## src/rtl/peak_report_tx_if.sv

```systemverilog
// rtl/peak_report_tx_if.sv - report stream between peak_report_tx and the host packetiser
interface peak_report_tx_if;
    logic [47:0] tx_data;
    logic        tx_valid;
    logic        tx_ready;

    modport master (output tx_data, output tx_valid, input tx_ready);
    modport slave  (input tx_data, input tx_valid, output tx_ready);
endinterface

```

## src/rtl/peak_report_tx.sv

```systemverilog
// rtl/peak_report_tx.sv - window pulse generator, delayed peak capture and tagged report FIFO
module peak_report_tx #(
    parameter int PERIOD  = 150000,
    parameter int CAP_DLY = 3,
    parameter int DEPTH   = 4
) (
    input  logic                    clk,
    input  logic                    rst,
    input  logic                    en,
    output logic                    ms_out,
    input  logic [31:0]             peak_in,
    peak_report_tx_if.master        tx,
    output logic [15:0]             overflow_cnt
);
    localparam int AW = $clog2(DEPTH);
    localparam int CW = AW + 1;
    localparam logic [23:0] LAST = 24'(PERIOD - 1);

    logic [23:0]        r_cnt;
    logic               r_ms;
    logic [CAP_DLY-1:0] r_sr;
    logic [15:0]        r_seq;
    logic [47:0]        r_mem [DEPTH];
    logic [AW-1:0]      r_wr;
    logic [AW-1:0]      r_rd;
    logic [CW-1:0]      r_count;
    logic [15:0]        r_ovf;

    logic w_cap;
    logic w_pop;
    logic w_full;
    logic w_push;
    logic w_drop;

    assign w_cap  = r_sr[CAP_DLY-1];
    assign w_pop  = tx.tx_valid & tx.tx_ready;
    assign w_full = (r_count == CW'(DEPTH));
    // A full FIFO still accepts when the head leaves in the same cycle.
    assign w_push = w_cap & (~w_full | w_pop);
    assign w_drop = w_cap & w_full & ~w_pop;

    assign ms_out       = r_ms;
    assign tx.tx_valid  = (r_count != '0);
    assign tx.tx_data   = r_mem[r_rd];
    assign overflow_cnt = r_ovf;

    always_ff @(posedge clk) begin
        if (rst) begin
            r_cnt <= '0;
            r_ms  <= 1'b0;
        end else begin
            r_ms  <= en && (r_cnt == LAST);
            if (!en || r_cnt == LAST)
                r_cnt <= '0;
            else
                r_cnt <= r_cnt + 24'd1;
        end
    end

    // Delay line gives the detector time to latch the closed window's peak.
    always_ff @(posedge clk) begin
        if (rst) begin
            r_sr  <= '0;
            r_seq <= '0;
        end else begin
            r_sr <= {r_sr[CAP_DLY-2:0], r_ms};
            if (w_cap)
                r_seq <= r_seq + 16'd1;
        end
    end

    always_ff @(posedge clk) begin
        if (rst) begin
            for (int i = 0; i < DEPTH; i++)
                r_mem[i] <= '0;
            r_wr <= '0;
        end else if (w_push) begin
            r_mem[r_wr] <= {r_seq, peak_in};
            r_wr        <= r_wr + AW'(1);
        end
    end

    always_ff @(posedge clk) begin
        if (rst) begin
            r_rd    <= '0;
            r_count <= '0;
            r_ovf   <= '0;
        end else begin
            if (w_pop)
                r_rd <= r_rd + AW'(1);
            case ({w_push, w_pop})
                2'b10:   r_count <= r_count + CW'(1);
                2'b01:   r_count <= r_count - CW'(1);
                default: r_count <= r_count;
            endcase
            if (w_drop && r_ovf != 16'hFFFF)
                r_ovf <= r_ovf + 16'd1;
        end
    end
endmodule

```

## src/flat_wrapper.sv

```systemverilog
// flat-port wrapper written by rule: the top's interface ports become plain ports
module peak_report_tx_flat 
#(
    parameter int PERIOD  = 150000,
    parameter int CAP_DLY = 3,
    parameter int DEPTH   = 4
)
  (clk, rst, en, ms_out, peak_in, overflow_cnt, tx_tx_data, tx_tx_valid, tx_tx_ready);
  peak_report_tx_if tx_i ();
  input  logic clk;
  input  logic rst;
  input  logic en;
  output logic ms_out;
  input  logic [31:0] peak_in;
  output logic [15:0] overflow_cnt;
  output wire logic [$bits(tx_i.tx_data)-1:0] tx_tx_data;
  output wire logic [$bits(tx_i.tx_valid)-1:0] tx_tx_valid;
  input wire logic [$bits(tx_i.tx_ready)-1:0] tx_tx_ready;
  assign tx_tx_data = tx_i.tx_data;
  assign tx_tx_valid = tx_i.tx_valid;
  assign tx_i.tx_ready = tx_tx_ready;
  peak_report_tx #(.PERIOD(PERIOD), .CAP_DLY(CAP_DLY), .DEPTH(DEPTH)) u_core (.clk(clk), .rst(rst), .en(en), .ms_out(ms_out), .peak_in(peak_in), .tx(tx_i), .overflow_cnt(overflow_cnt));
endmodule
```

## config.mk

```make
export PLATFORM = ihp-sg13g2
export DESIGN_NAME = peak_report_tx_flat
export DESIGN_NICKNAME = d
export VERILOG_FILES = /design/src/rtl/peak_report_tx_if.sv /design/src/rtl/peak_report_tx.sv /design/src/flat_wrapper.sv
export SDC_FILE = /design/constraint.sdc
export NUM_CORES = 1
export LEC_CHECK = 0
export BUFFER_PORTS_ARGS = -buffer_cell sg13g2_buf_2
export CORE_MARGIN = 20
export CORE_UTILIZATION = 45
export DETAILED_ROUTE_END_ITERATION = 7
export PLACE_DENSITY = 0.65
export SETUP_SLACK_MARGIN = 0.5
export SYNTH_ARGS = -nofsm -noshare
export SYNTH_HDL_FRONTEND = slang
export SYNTH_SLANG_ARGS = --single-unit
```

## constraint.sdc

```tcl
create_clock -name clk -period 1.9 [get_ports clk]
set_input_delay 0.38 -clock clk [delete_from_list [all_inputs] [get_ports clk]]
set_output_delay 0.38 -clock clk [all_outputs]
set_load 0.02 [all_outputs]
```

# Word-level counts from Yosys, hierarchy flattened
# Memory sizes are Yosys's and may differ from the RTL's. A register that Yosys moved wholly into a read port is not among the register bits.
# Cells that the tools add are included.
[word_totals] ff_bits=67 ramBits=192 inputBits=36 out_inout_bits=66 wordCells=47 memories=1
[mem_list] name="u_core.r_mem" words=4 width=48 rd=1 rd_clocked_by_memory_dff=1 wr=4 line="peak_report_tx.sv:23" source="logic [47:0] r_mem [DEPTH];"
[op_classes] add_sub_neg=7 n_eq_ne=5 n_mux=11 n_bitwise=7 reduce_logical=8
[ops] op="$mux W48" count=1
[ops] op="$reduce_or A48 Y1" count=1
[ops] op="$add A16 B1 Y16 const B" count=2
[ops] op="$add A24 B1 Y24 const B" count=1
[ops] op="$eq A24 B18 Y1 const B" count=1
[ops] op="$ne A16 B16 Y1 const B" count=1
[ops] op="$mux W1" count=6
[ops] op="$mux W2" count=3
[ops] op="$pmux W3 S2" count=1
[ops] op="$add A2 B1 Y2 const B" count=2
[ops] op="$and A1 B1 Y1" count=4
[ops] op="$add A3 B1 Y3 const B" count=1
[ops] op="$eq A3 B3 Y1 const B" count=1
[ops] op="$reduce_bool A3 Y1" count=1
[ops] op="$sub A3 B1 Y3 const B" count=1
[ops] op="$eq A2 B1 Y1 const B" count=1
[ops] op="$eq A2 B2 Y1 const B" count=1
[ops] op="$logic_and A1 B1 Y1" count=2
[ops] op="$not A1 Y1" count=2
[ops] op="$reduce_bool A2 Y1" count=1
[ops] op="$reduce_or A2 Y1" count=1
[ops] op="$logic_not A1 Y1" count=1
[ops] op="$logic_or A1 B1 Y1" count=1
[ops] op="$or A1 B1 Y1" count=1

# Longest topological paths before layout
# Gate-level depths: netlist of the first run.
[depth] word_depth=9 ltp_mapped=9 depth_no_buf=5

# Worst setup path before layout of the first run
# OpenSTA, ideal clock, no wires.
[synth_path] path_type="register to output" from="reg (tool-made name)" to="out tx_tx_data[27]" arrival_ns=1.010 slack_ns=0.510 stages_incl_launch_ff=5 path_buffers=3 cell_sequence="dfrbpq_1 > buf_1 > buf_2 > buf_2 > mux4_1"
[synth_rtl] element="end, declared" line="flat_wrapper.sv:16" source="output wire logic [$bits(tx_i.tx_data)-1:0] tx_tx_data;"

==> impl_metrics.yaml, run 1 <==
die:
  die-width_um: 264
  die_y_um: 264
  num_tap_cells: 0
  row_count: 58
  dieArea_sq_mm: 0.0697
  ios: 102
  start_util_pct: 46.1
  core_area_sq_mm: 0.0490
place:
  place_inst: 1530
  port_buffers: 101
  place_area_sq_mm: 0.0249
  gp_congestion: 0.485
  place_hpwl_mm: 29.6
clocking:
  numCtsBuffers: 42
  cts_hold_buf: 0
  cts-root-buf: "buf_8"
  insertion_delay_ns: 0.31
  cts_tree: "done"
  clkTransAtPathRegs_ns: 0.03
  cts-root-to-sink-buffers: 3
  h-tree-depth: 3
  cts.sinks: 261
power_and_ir_drop:
  p_int_w: 0.0109
  netSwitchingPower_w: 0.00183
  seq_power_share_pct: 58.4
  power.density_mw_per_mm2: 457
  swShare_pct: 14.4
  ir_drop_uv: 8210
  power_leakage_nw: 1490
  p_comb_share_pct: 1.5
  p_clk_share_pct: 40.1
hold_path:
  min_from: "en"
  min_to: "u_core.ms_out$_SDFF_PP0_"
  hp-class: "input port to flop"
  whs_path_depth: 3
timing:
  tns_ns: 0
  worstMarginPinSlew_ns: 0.316
  hold_ws_ns: 0.240
  fmax_mhz: 663
  drv_fanout: 0
  period_needed_ns: 1.51
  rsz0062_at_grt: "yes"
  clock_skew_ns: 0.00778
  drv_slew: 0
  hold_viol_final: 0
  timing.final.crit_share_pct: 79.4
  relSlewSlack_pct: 87.4
  setup_violations: 0
layout:
  final_layout_size_suffix_gt1_share_pct: 15.7
  area_delta_synth_final_pct: 23.5
  instances_no_fill: 1609
  fin_area_sq_mm: 0.0279
  utilization_pct: 56.9
  diodes: 0
  fillerInstances: 2559
  layout.nets: 1639
setup_path:
  cp-start-kind: "flop"
  rr_worst_depth: 9
  worstPathRequired_ns: 1.52
  cp_data_arrival_time_ns: 1.13
  worst-setup-path-type: "flop to output pin"
  r2r_end: "u_core.r_mem[2][37]$_SDFFCE_PN0P_"
  critical_path.max_fanout: 7
  r2r-start: "u_core.r_count[1]$_SDFFE_PP0P_"
  end_kind: "output pin"
  r2r_slack_ns: 0.44
drt:
  drc: 0
  vias: 8719
  avgViaCountPerCell: 5.42
  drt_first_pass_iters: 5
  detail_route.wl_per_cell_um: 25.0
  ant_nets: 0
  drtIter0Drc: 284
  drt-total-wl_mm: 40.3
global_routing:
  grtUsageTotal_pct: 7.53
  antenna_found_initial: 0
  grt-ovfl-total: 0
  grt_max_degree: 9
  grt_pass1_wl_mm: 62.5
  grt_pass1_vias: 9378
outcome:
  status: "finished, final reports clean"
synth:
  syn_area_sq_mm: 0.0226
  synthSimpleGateAreaFrac_pct: 13.4
  yosysWarnings: 1
  synth_cells: 1159
  synth-seq-area-share_pct: 56.6
  synth_comb_area_leader: "simple AND/OR/NAND/NOR gates"
  synthFlopType: "dfrbpq_1"
  synthMuxAreaShare_pct: 8.42
  synth_compound_area_share_pct: 9.36
  syn_area_per_cell_sq_um: 19.5
  synth_cell_types: 34
  synth_seq_cells: 261
  synthXorXnorAreaFrac_pct: 3.47
job:
  drv_cap: 0
[routing by layer]
metal	up-vias	track usage, %	routed length (um)	share of wire (%)
Metal4	0	0	370	0.92
Metal3	72	12.1	17500	44
Metal2	3839	18.8	22400	56
Metal1	4808	-	-	-
Metal5	-	0	0	0
[worst max-delay path, cell delays in order (launching register included)]
cell	delay (ns)
dfrbpq_2	0.25
buf_8	0.11
buf_16	0.08
mux4_1	0.27
buf_8	0.11
[what timing repair did]
| item | CTS | global route |
|---|---|---|
| setup endpoints to repair | 207 | 233 |
| pin swaps | 6 | 6 |
| gates resized for setup | 52 | 39 |
| setup buffers | 20 | 9 |
| endpoints found under the hold margin | 0 | 0 |
[state kept, by name, summed over array words and instances, names as in the netlist, named ones only]
register and flops:
u_core.r_cnt 24, u_core.r_mem 192, u_core.r_seq 16, u_core.ms_out 1, u_core.r_wr 2, u_core.r_sr 3, u_core.overflow_cnt 16, u_core.r_rd 2
u_core.r_count 3
[power by group through the flow]
stage / logic, W / clock network (W) / registers (W)
after global placement: 0.000183 / 0 / 0.00751
after detailed placement: 0.000182 / 0 / 0.00751
after global routing: 0.000221 / 0.00536 / 0.00744
after CTS: 0.000183 / 0.00516 / 0.00745
after floorplan: 0.000115 / 0 / 0.00751
final: 0.000194 / 0.00511 / 0.00745
[area by class of cell]
class	instances	area (sq um)	area share (%)
flip-flops and latches	261	12800	45.8
clock buffers	50	2050	7.35
multi-input cells	687	7860	28.2
tie cells	261	1890	6.79
repair buffers	243	2720	9.75
inverters	107	582	2.09
[cells by family after synthesis]
logic type / Yosys count
flip-flops: 261
other: 1
buffers and inverters: 210
XOR/XNOR: 54
AO/OA/AOI/OAI: 211
AND/OR/NAND/NOR: 370
multiplexers: 52
[metrics by stage]
step | total power (W) | worst slack (ns)
2_1_floorplan | 0.00762 | 0.510
3_5_place_dp | 0.00769 | 0.182
3_3_place_gp | 0.00769 | 0.229
4_1_cts | 0.0128 | 0.355
5_1_grt | 0.0130 | 0.303
6_report | 0.0128 | 0.392
[worst max-delay path by stage]
stage | startpoint | endpoint | slack [ns] | depth (start not counted)
2_1_floorplan | flop | tx_tx_data[27] | 0.51 | 4
3_3_place_gp | tx_tx_ready | u_core.r_mem[2][18]$_SDFFCE_PN0P_ | 0.23 | 8
3_5_place_dp | tx_tx_ready | u_core.r_mem[2][17]$_SDFFCE_PN0P_ | 0.18 | 8
4_1_cts | flop | tx_tx_data[4] | 0.35 | 4
5_1_grt | flop | tx_tx_data[4] | 0.30 | 4
6_report | flop | tx_tx_data[46] | 0.39 | 4
[cell usage in the layout (no fill, tap or decap), types with 2 or more instances in the layout]
cell      instances
inv_1           107
tiehi           261
nor4_2            7
nor2_1           62
nor3_1            8
a22oi_1          96
nand4_1          18
xor2_1           33
a21oi_2           4
nor4_1            4
a21oi_1           7
and3_1            4
nand2b_1          3
nand2_2           2
and2_1            8
buf_1            68
a21o_1            2
buf_16           49
o21ai_1         101
nor2b_1           5
nand3_1          18
nand2_1         213
buf_8            29
dfrbpq_2          3
mux2_1            4
or2_1             4
buf_2           140
mux4_1           48
dfrbpq_1        258
buf_4             7
nor3_2            3
nor2_2            7
xnor2_1          21
[Yosys cell counts (9+ instances only)]
master / count / area, sq um
dfrbpq_1: 261 / 12800
inv_1: 107 / 582
mux4_1: 48 / 1830
buf_8: 31 / 731
xor2_1: 33 / 479
buf_1: 42 / 305
nand4_1: 18 / 196
nor3_1: 9 / 81.6
xnor2_1: 21 / 305
buf_2: 18 / 163
o21ai_1: 101 / 916
a22oi_1: 96 / 1040
nor2_1: 63 / 457
nand3_1: 18 / 163
nand2_1: 215 / 1560
buf_4: 12 / 174
(Power assumes the default switching activity.)
==> run 2, diff against run 1 <==
--- a/config.mk
+++ b/config.mk
@@ -5,6 +5,7 @@
 export SDC_FILE = /design/constraint.sdc
 export NUM_CORES = 1
 export LEC_CHECK = 0
+export ABC_AREA = 1
 export BUFFER_PORTS_ARGS = -buffer_cell sg13g2_buf_2
 export CORE_MARGIN = 20
 export CORE_UTILIZATION = 45
==> constraint.sdc (replaced) <==
create_clock -name clk -period 1.4 [get_ports clk]
set_input_delay 0.28 -clock clk [delete_from_list [all_inputs] [get_ports clk]]
set_output_delay 0.28 -clock clk [all_outputs]
set_load 0.02 [all_outputs]
==> run 2 against run 1 <==
The flow now finishes with violations (setup timing). Largest power group unchanged. Power rose by 70%. Register-to-register slack lost 0.70 ns. Clock skew shrank 0.0016 ns. Via count grew 27%. Global-route usage is 2.0 points higher. Design area up 28%. Wire length rose by 28%. Sequential power is 37% higher. Setup slack worse by 0.65 ns. First-iteration DRC count is 66% higher. Non-clock buffer count grew 226.
==> impl_metrics.yaml, run 2 <==
drt:
  drt-total-wl_mm: 51.6
  wl_metal4_mm: 1.55
  drc: 0
  avgViaCountPerCell: 5.36
  drtIter0Drc: 471
  detail_route.wl_per_cell_um: 25.0
  wl_metal3_mm: 20.8
  drt_first_pass_iters: 5
  vias: 11000
  ant_nets: 0
  wl_metal2_mm: 29.2
timing:
  period_needed_ns: 1.66
  drv_slew: 0
  relSlewSlack_pct: 90.1
  rsz0062_at_grt: "yes"
  hold_viol_final: 0
  worstMarginPinSlew_ns: 0.247
  worst_slack_ns: -0.258
  timing.final.crit_share_pct: 118
  clock_skew_ns: 0.00619
  drv_fanout: 0
  fmax_mhz: 603
  setup_violations: 143
setup_path:
  crit_top_cell: "buf_1"
  crit_chain: "nand3_1 -> nor3_2 -> nand3_1 -> nor3_2 -> buf_1 -> buf_1 -> buf_1 -> buf_1 -> buf_1 -> buf_1 -> buf_1 -> buf_1 -> buf_1 -> buf_2 -> nand2_2 -> inv_2 -> nor2_2 -> nor3_2"
  cp-start-kind: "flop"
  cp_top_family: "buffers and inverters"
  end_kind: "flop"
  worst-setup-path-type: "flop to flop"
  max_stage_delay_ns: 0.18
  critical_path.max_fanout: 3
  cp_data_arrival_time_ns: 1.84
  crit_slowest_cell: "dfrbpq_2"
  worstPathRequired_ns: 1.58
  critPathBufInv: 11
synth:
  synthFlopType: "dfrbpq_1"
  synth_cells: 1361
  yosysWarnings: 1
  synth_seq_cells: 261
  synthTopCellsByCount: "276 x nand2_1, 261 x dfrbpq_1, 157 x inv_1"
  yosysTopAreaCell: "dfrbpq_1"
  synth-seq-area-share_pct: 58.3
  syn_area_per_cell_sq_um: 16.1
  synth_top_cell_area_share_pct: 58.3
  synth_cell_types: 23
  syn_area_sq_mm: 0.0219
  synth_area_leaders: "dfrbpq_1 58%, nand2_1 9.1%, o21ai_1 6.3%"
  yosysMostFrequentCell: "nand2_1"
global_routing:
  antenna_found_initial: 0
  grt_pass1_vias: 11500
  grt-ovfl-total: 0
  grtUsageTotal_pct: 9.54
  grt_max_degree: 9
  grt_pass1_wl_mm: 78.2
place:
  place_area_sq_mm: 0.0275
  gp_congestion: 0.506
  port_buffers: 101
  place_hpwl_mm: 33.3
layout:
  utilization_pct: 75.1
  final_layout_size_suffix_gt1_share_pct: 41.4
  layout_common_cells: "261 x tiehi, 246 x nand2_2, 236 x dfrbpq_1"
  layout_commonest_cell: "tiehi"
  reg.largest.list: "u_core.r_mem: 192 flops, u_core.r_cnt: 24 flops"
  fillerInstances: 1835
  fin_area_sq_mm: 0.0356
  area_delta_synth_final_pct: 62.5
  diodes: 0
  regMostFlops: "u_core.r_mem"
  largest_register_ffs: 192
  layout.nets: 2089
clocking:
  h-tree-depth: 3
  cts_hold_buf: 0
  cts.sinks: 261
  clkTransAtPathRegs_ns: 0.03
  cts_tree: "done"
  cts-root-buf: "buf_8"
  insertion_delay_ns: 0.31
  numCtsBuffers: 42
  cts-root-to-sink-buffers: 3
power_and_ir_drop:
  power_leakage_nw: 1110
  power.density_mw_per_mm2: 608
  ir_drop_uv: 12600
die:
  dieArea_sq_mm: 0.0680
  row_count: 57
  start_util_pct: 46.2
  num_tap_cells: 0
  die-width_um: 261
  core_area_sq_mm: 0.0475
  die_y_um: 261
  ios: 102
job:
  drv_cap: 0
outcome:
  status: "finished with violations"
  violations: "setup timing"
hold_path:
  hp-class: "input port to flop"
[run 2: cell count changes in the layout (fill, tap and decap cells not counted), moves of 48 or more]
cell     before  now
nand2_2       2  246
nand2_1     213   30
a21oi_2       4   83
buf_8        29  104
buf_1        68  142
buf_16       49  123
o21ai_1     101  153
a22oi_1      96   48
mux4_1       48    0
[run 2: worst register-to-register path: cells and delay by family, from the launching register on]
family / cells / stage delay [ns]
DFF: 1 / 0.18
and+or+nand+nor: 7 / 0.59
buffers and inverters: 11 / 0.75
[run 2: worst paths after layout]
kind / from / endpoint / slack (ns) / cells after the start
hold reg to reg: u_core.r_sr[0]$_SDFF_PP0_ / u_core.r_sr[1]$_SDFF_PP0_ / 0.26 / 1
hold / removal: peak_in[12] / u_core.r_mem[2][12]$_SDFFCE_PN0P_ / 0.19 / 3
setup reg to reg: u_core.r_cnt[2]$_SDFF_PP0_ / u_core.r_cnt[10]$_SDFF_PP0_ / -0.26 / 18
setup / recovery: u_core.r_cnt[2]$_SDFF_PP0_ / u_core.r_cnt[10]$_SDFF_PP0_ / -0.26 / 18
[run 2: per-layer routing]
metal   share of wire (%)  track usage, %
Metal2                 57            24.5
Metal3                 40            14.5
Metal4                3.0           0.259
Metal5             0.0097               0
[run 2: timing repair]
| action | CTS | global route |
|---|---|---|
| setup buffers | 135 | 42 |
| endpoints found under the setup margin | 313 | 320 |
| pin swaps | 92 | 71 |
| gates resized for setup | 420 | 131 |
[run 2: cells by family (layout without fill, tap and decap cells)]
logic type / count (synthesis) / in the layout / synth area share (%)
xor gates and xnor gates: 1 / 1 / 0.0662
other: 1 / 261 / 0.0331
AOI/OAI and AO/OA: 312 / 312 / 13.3
muxes: 48 / 48 / 3.97
and+or+nand+nor: 500 / 500 / 17.7
DFF: 261 / 261 / 58.3
buffers and inverters: 238 / 676 / 6.58
[run 2: final cells by class]
class | count | area [sq um] | area share [%]
flip-flops and latches | 261 | 12800 | 36.0
tie cells | 261 | 1890 | 5.32
clock buffers | 50 | 2050 | 5.75
repair buffers | 469 | 8410 | 23.6
inverters | 157 | 969 | 2.72
multi-input cells | 861 | 9480 | 26.6
[run 2: power breakdown]
group / switching (W) / total [W] / internal (W)
logic: 0.00183 / 0.00449 / 0.00266
registers: 0.0000298 / 0.0102 / 0.0102
clock network: 0.00230 / 0.00696 / 0.00466
total: 0.00416 / 0.0217 / 0.0175
[run 2: through the flow]
step	setup TNS (ns)	cells	hold WS, ns	power [W]	setup WS [ns]
CTS	-2.40	2017	0.164	0.0212	-0.179
finish	-6.55	2059	0.189	0.0217	-0.258
global placement	-1.50	1832	0.258	0.0123	-0.163
floorplan	-1.68	1621	0.246	0.0120	-0.326
global route	-29.38	2059	0.163	0.0222	-0.420
detailed placement	-2.70	1832	0.254	0.0123	-0.189
==> run 3, diff against run 2 <==
--- a/config.mk
+++ b/config.mk
@@ -11,7 +11,7 @@
 export CORE_UTILIZATION = 45
 export DETAILED_ROUTE_END_ITERATION = 7
 export PLACE_DENSITY = 0.65
-export SETUP_SLACK_MARGIN = 0.5
+export SETUP_SLACK_MARGIN = 0.02
 export SYNTH_ARGS = -nofsm -noshare
 export SYNTH_HDL_FRONTEND = slang
 export SYNTH_SLANG_ARGS = --single-unit
==> run 3 against run 2 <==
The flow still finishes with violations (setup timing). Register-to-register slack is essentially flat. Flip-flop and latch count is the same. Hold slack is essentially flat. Power shrank 3.8%. Sequential power is essentially flat. Global-route usage shrank 0.89 points. Die area is the same. Setup slack lost 0.0082 ns. Via count shrank 5.1%. Final cell count shrank 4.1%. Largest power group unchanged. Highest routed layer is now Metal4.
==> impl_metrics.yaml, run 3 (synthesized netlist as in run 2, its figures left out) <==
global_routing:
  grtUsageTotal_pct: 8.65
  grt_pass1_wl_mm: 71.2
  grt-ovfl-total: 0
  grt_pass1_vias: 10700
  antenna_found_initial: 0
  grt_max_degree: 9
place:
  gp_congestion: 0.490
  port_buffers: 101
  place_inst: 1838
  place_hpwl_mm: 32.6
  place_area_sq_mm: 0.0263
power_and_ir_drop:
  swShare_pct: 18.9
  power_leakage_nw: 1250
  p_clk_share_pct: 33.5
  power_w: 0.0209
  ir_drop_uv: 15600
  p_int_w: 0.0169
  p_comb_share_pct: 17.4
  seq_power_share_pct: 49.1
  netSwitchingPower_w: 0.00394
  power.density_mw_per_mm2: 652
die:
  num_tap_cells: 0
  die_y_um: 261
  start_util_pct: 46.2
  dieArea_sq_mm: 0.0680
  row_count: 57
  ios: 102
  die-width_um: 261
  core_area_sq_mm: 0.0475
layout:
  layout.nets: 2004
  multi_input_area_sq_mm: 0.00862
  fillerInstances: 2139
  layout_commonest_cell: "tiehi"
  reg.largest.list: "u_core.r_mem: 192 flops, u_core.r_cnt: 24 flops"
  area_delta_synth_final_pct: 45.9
  layout_common_cells: "261 x tiehi, 251 x dfrbpq_1, 248 x nand2_1"
  fin_area_sq_mm: 0.0320
  seq_area_sq_mm: 0.0128
  instances_no_fill: 1974
  diodes: 0
  final_layout_size_suffix_gt1_share_pct: 26.1
  largest_register_ffs: 192
  regMostFlops: "u_core.r_mem"
setup_path:
  end_kind: "flop"
  r2r_slack_ns: -0.27
  cp-start-kind: "flop"
  critical_path.max_fanout: 3
  cp_data_arrival_time_ns: 1.85
  worst-setup-path-type: "flop to flop"
  worstPathRequired_ns: 1.59
clocking:
  cts-root-buf: "buf_8"
  cts-root-to-sink-buffers: 3
  insertion_delay_ns: 0.31
  cts.sinks: 261
  clkTransAtPathRegs_ns: 0.03
  numCtsBuffers: 42
  h-tree-depth: 3
  cts_tree: "done"
timing:
  hold_viol_final: 0
  drv_slew: 0
  setup_violations: 41
  rsz0062_at_grt: "yes"
  drv_fanout: 0
  relSlewSlack_pct: 90.1
  clock_skew_ns: 0.00615
  worstMarginPinSlew_ns: 0.249
  worst_slack_ns: -0.267
  timing.final.crit_share_pct: 119
  fmax_mhz: 600
  tns_ns: -2.96
  period_needed_ns: 1.67
drt:
  topRoutingLayerUsed: "Metal4"
  detail_route.wl_per_cell_um: 23.8
  ant_nets: 0
  drtIter0Drc: 504
  vias: 10500
  drt_first_pass_iters: 5
  drc: 0
  wl_metal2_mm: 26.4
  drt-total-wl_mm: 47.1
  wl_metal4_mm: 1.37
  avgViaCountPerCell: 5.31
  wl_metal3_mm: 19.3
job:
  drv_cap: 0
outcome:
  violations: "setup timing"
  status: "finished with violations"
hold_path:
  hp-class: "input port to flop"
-- run 3: cell count changes in the layout (fill, tap and decap cells not counted), sizes merged --
cell,change
buf,-85
-- run 3: final timing paths --
kind | startpoint | to | depth (start not counted)
setup / recovery | u_core.r_cnt[2]$_SDFF_PP0_ | u_core.r_cnt[23]$_SDFF_PP0_ | 11
hold reg to reg | u_core.r_sr[0]$_SDFF_PP0_ | u_core.r_sr[1]$_SDFF_PP0_ | 1
setup reg to reg | u_core.r_cnt[2]$_SDFF_PP0_ | u_core.r_cnt[23]$_SDFF_PP0_ | 11
hold / removal | peak_in[3] | u_core.r_mem[0][3]$_SDFFCE_PN0P_ | 3
-- run 3: area by class of cell --
class / count / area share, %
repair buffers: 384 / 17.9
tie cells: 261 / 5.92
inverters: 157 / 2.82
flip-flops and latches: 261 / 40.0
clock buffers: 50 / 6.41
multi-input cells: 861 / 26.9
-- run 3: power by group through the flow --
| stage | Combinational (W) | Clock, W | Sequential (W) |
|---|---|---|---|
| 3_5_place_dp | 0.00173 | 0 | 0.0103 |
| 5_1_grt | 0.00382 | 0.00731 | 0.0102 |
| 2_1_floorplan | 0.000914 | 0 | 0.0103 |
| 3_3_place_gp | 0.00172 | 0 | 0.0103 |
| 4_1_cts | 0.00324 | 0.00703 | 0.0102 |
| 6_report | 0.00362 | 0.00700 | 0.0102 |
-- run 3: per-layer routing --
layer,track usage [%],vias to the layer above
Metal1,-,5621
Metal2,22.1,4657
Metal3,13.4,199
Metal4,0.0442,0
Metal5,0,-
-- run 3: per-stage QoR --
step	setup WS, ns	utilization, %	hold slack [ns]
after floorplan	-0.326	-	0.246
after global placement	-0.160	55.5	0.257
after detailed placement	-0.240	55.5	0.259
after CTS	-0.224	64.8	0.163
after global routing	-0.435	67.4	0.161
final	-0.267	67.4	0.189
-- run 3: what timing repair did --
action	4_1_cts	5_1_grt
setup buffers	62	86
hold buffers	0	0
gates resized for setup	235	159
endpoints found under the hold margin	0	0
pin swaps	61	74
endpoints found under the setup margin	138	279
-- run 3: worst max-delay path: stages (launching register included) --
cell and delay [ns]:
dfrbpq_2 0.18, nand3_1 0.13, nor3_2 0.11, nand3_1 0.13, nor3_2 0.11, nand4_1 0.15, nor3_2 0.12, nand4_1 0.16
nor3_2 0.13, nand4_1 0.15, nand2_1 0.08, nor2b_2 0.10
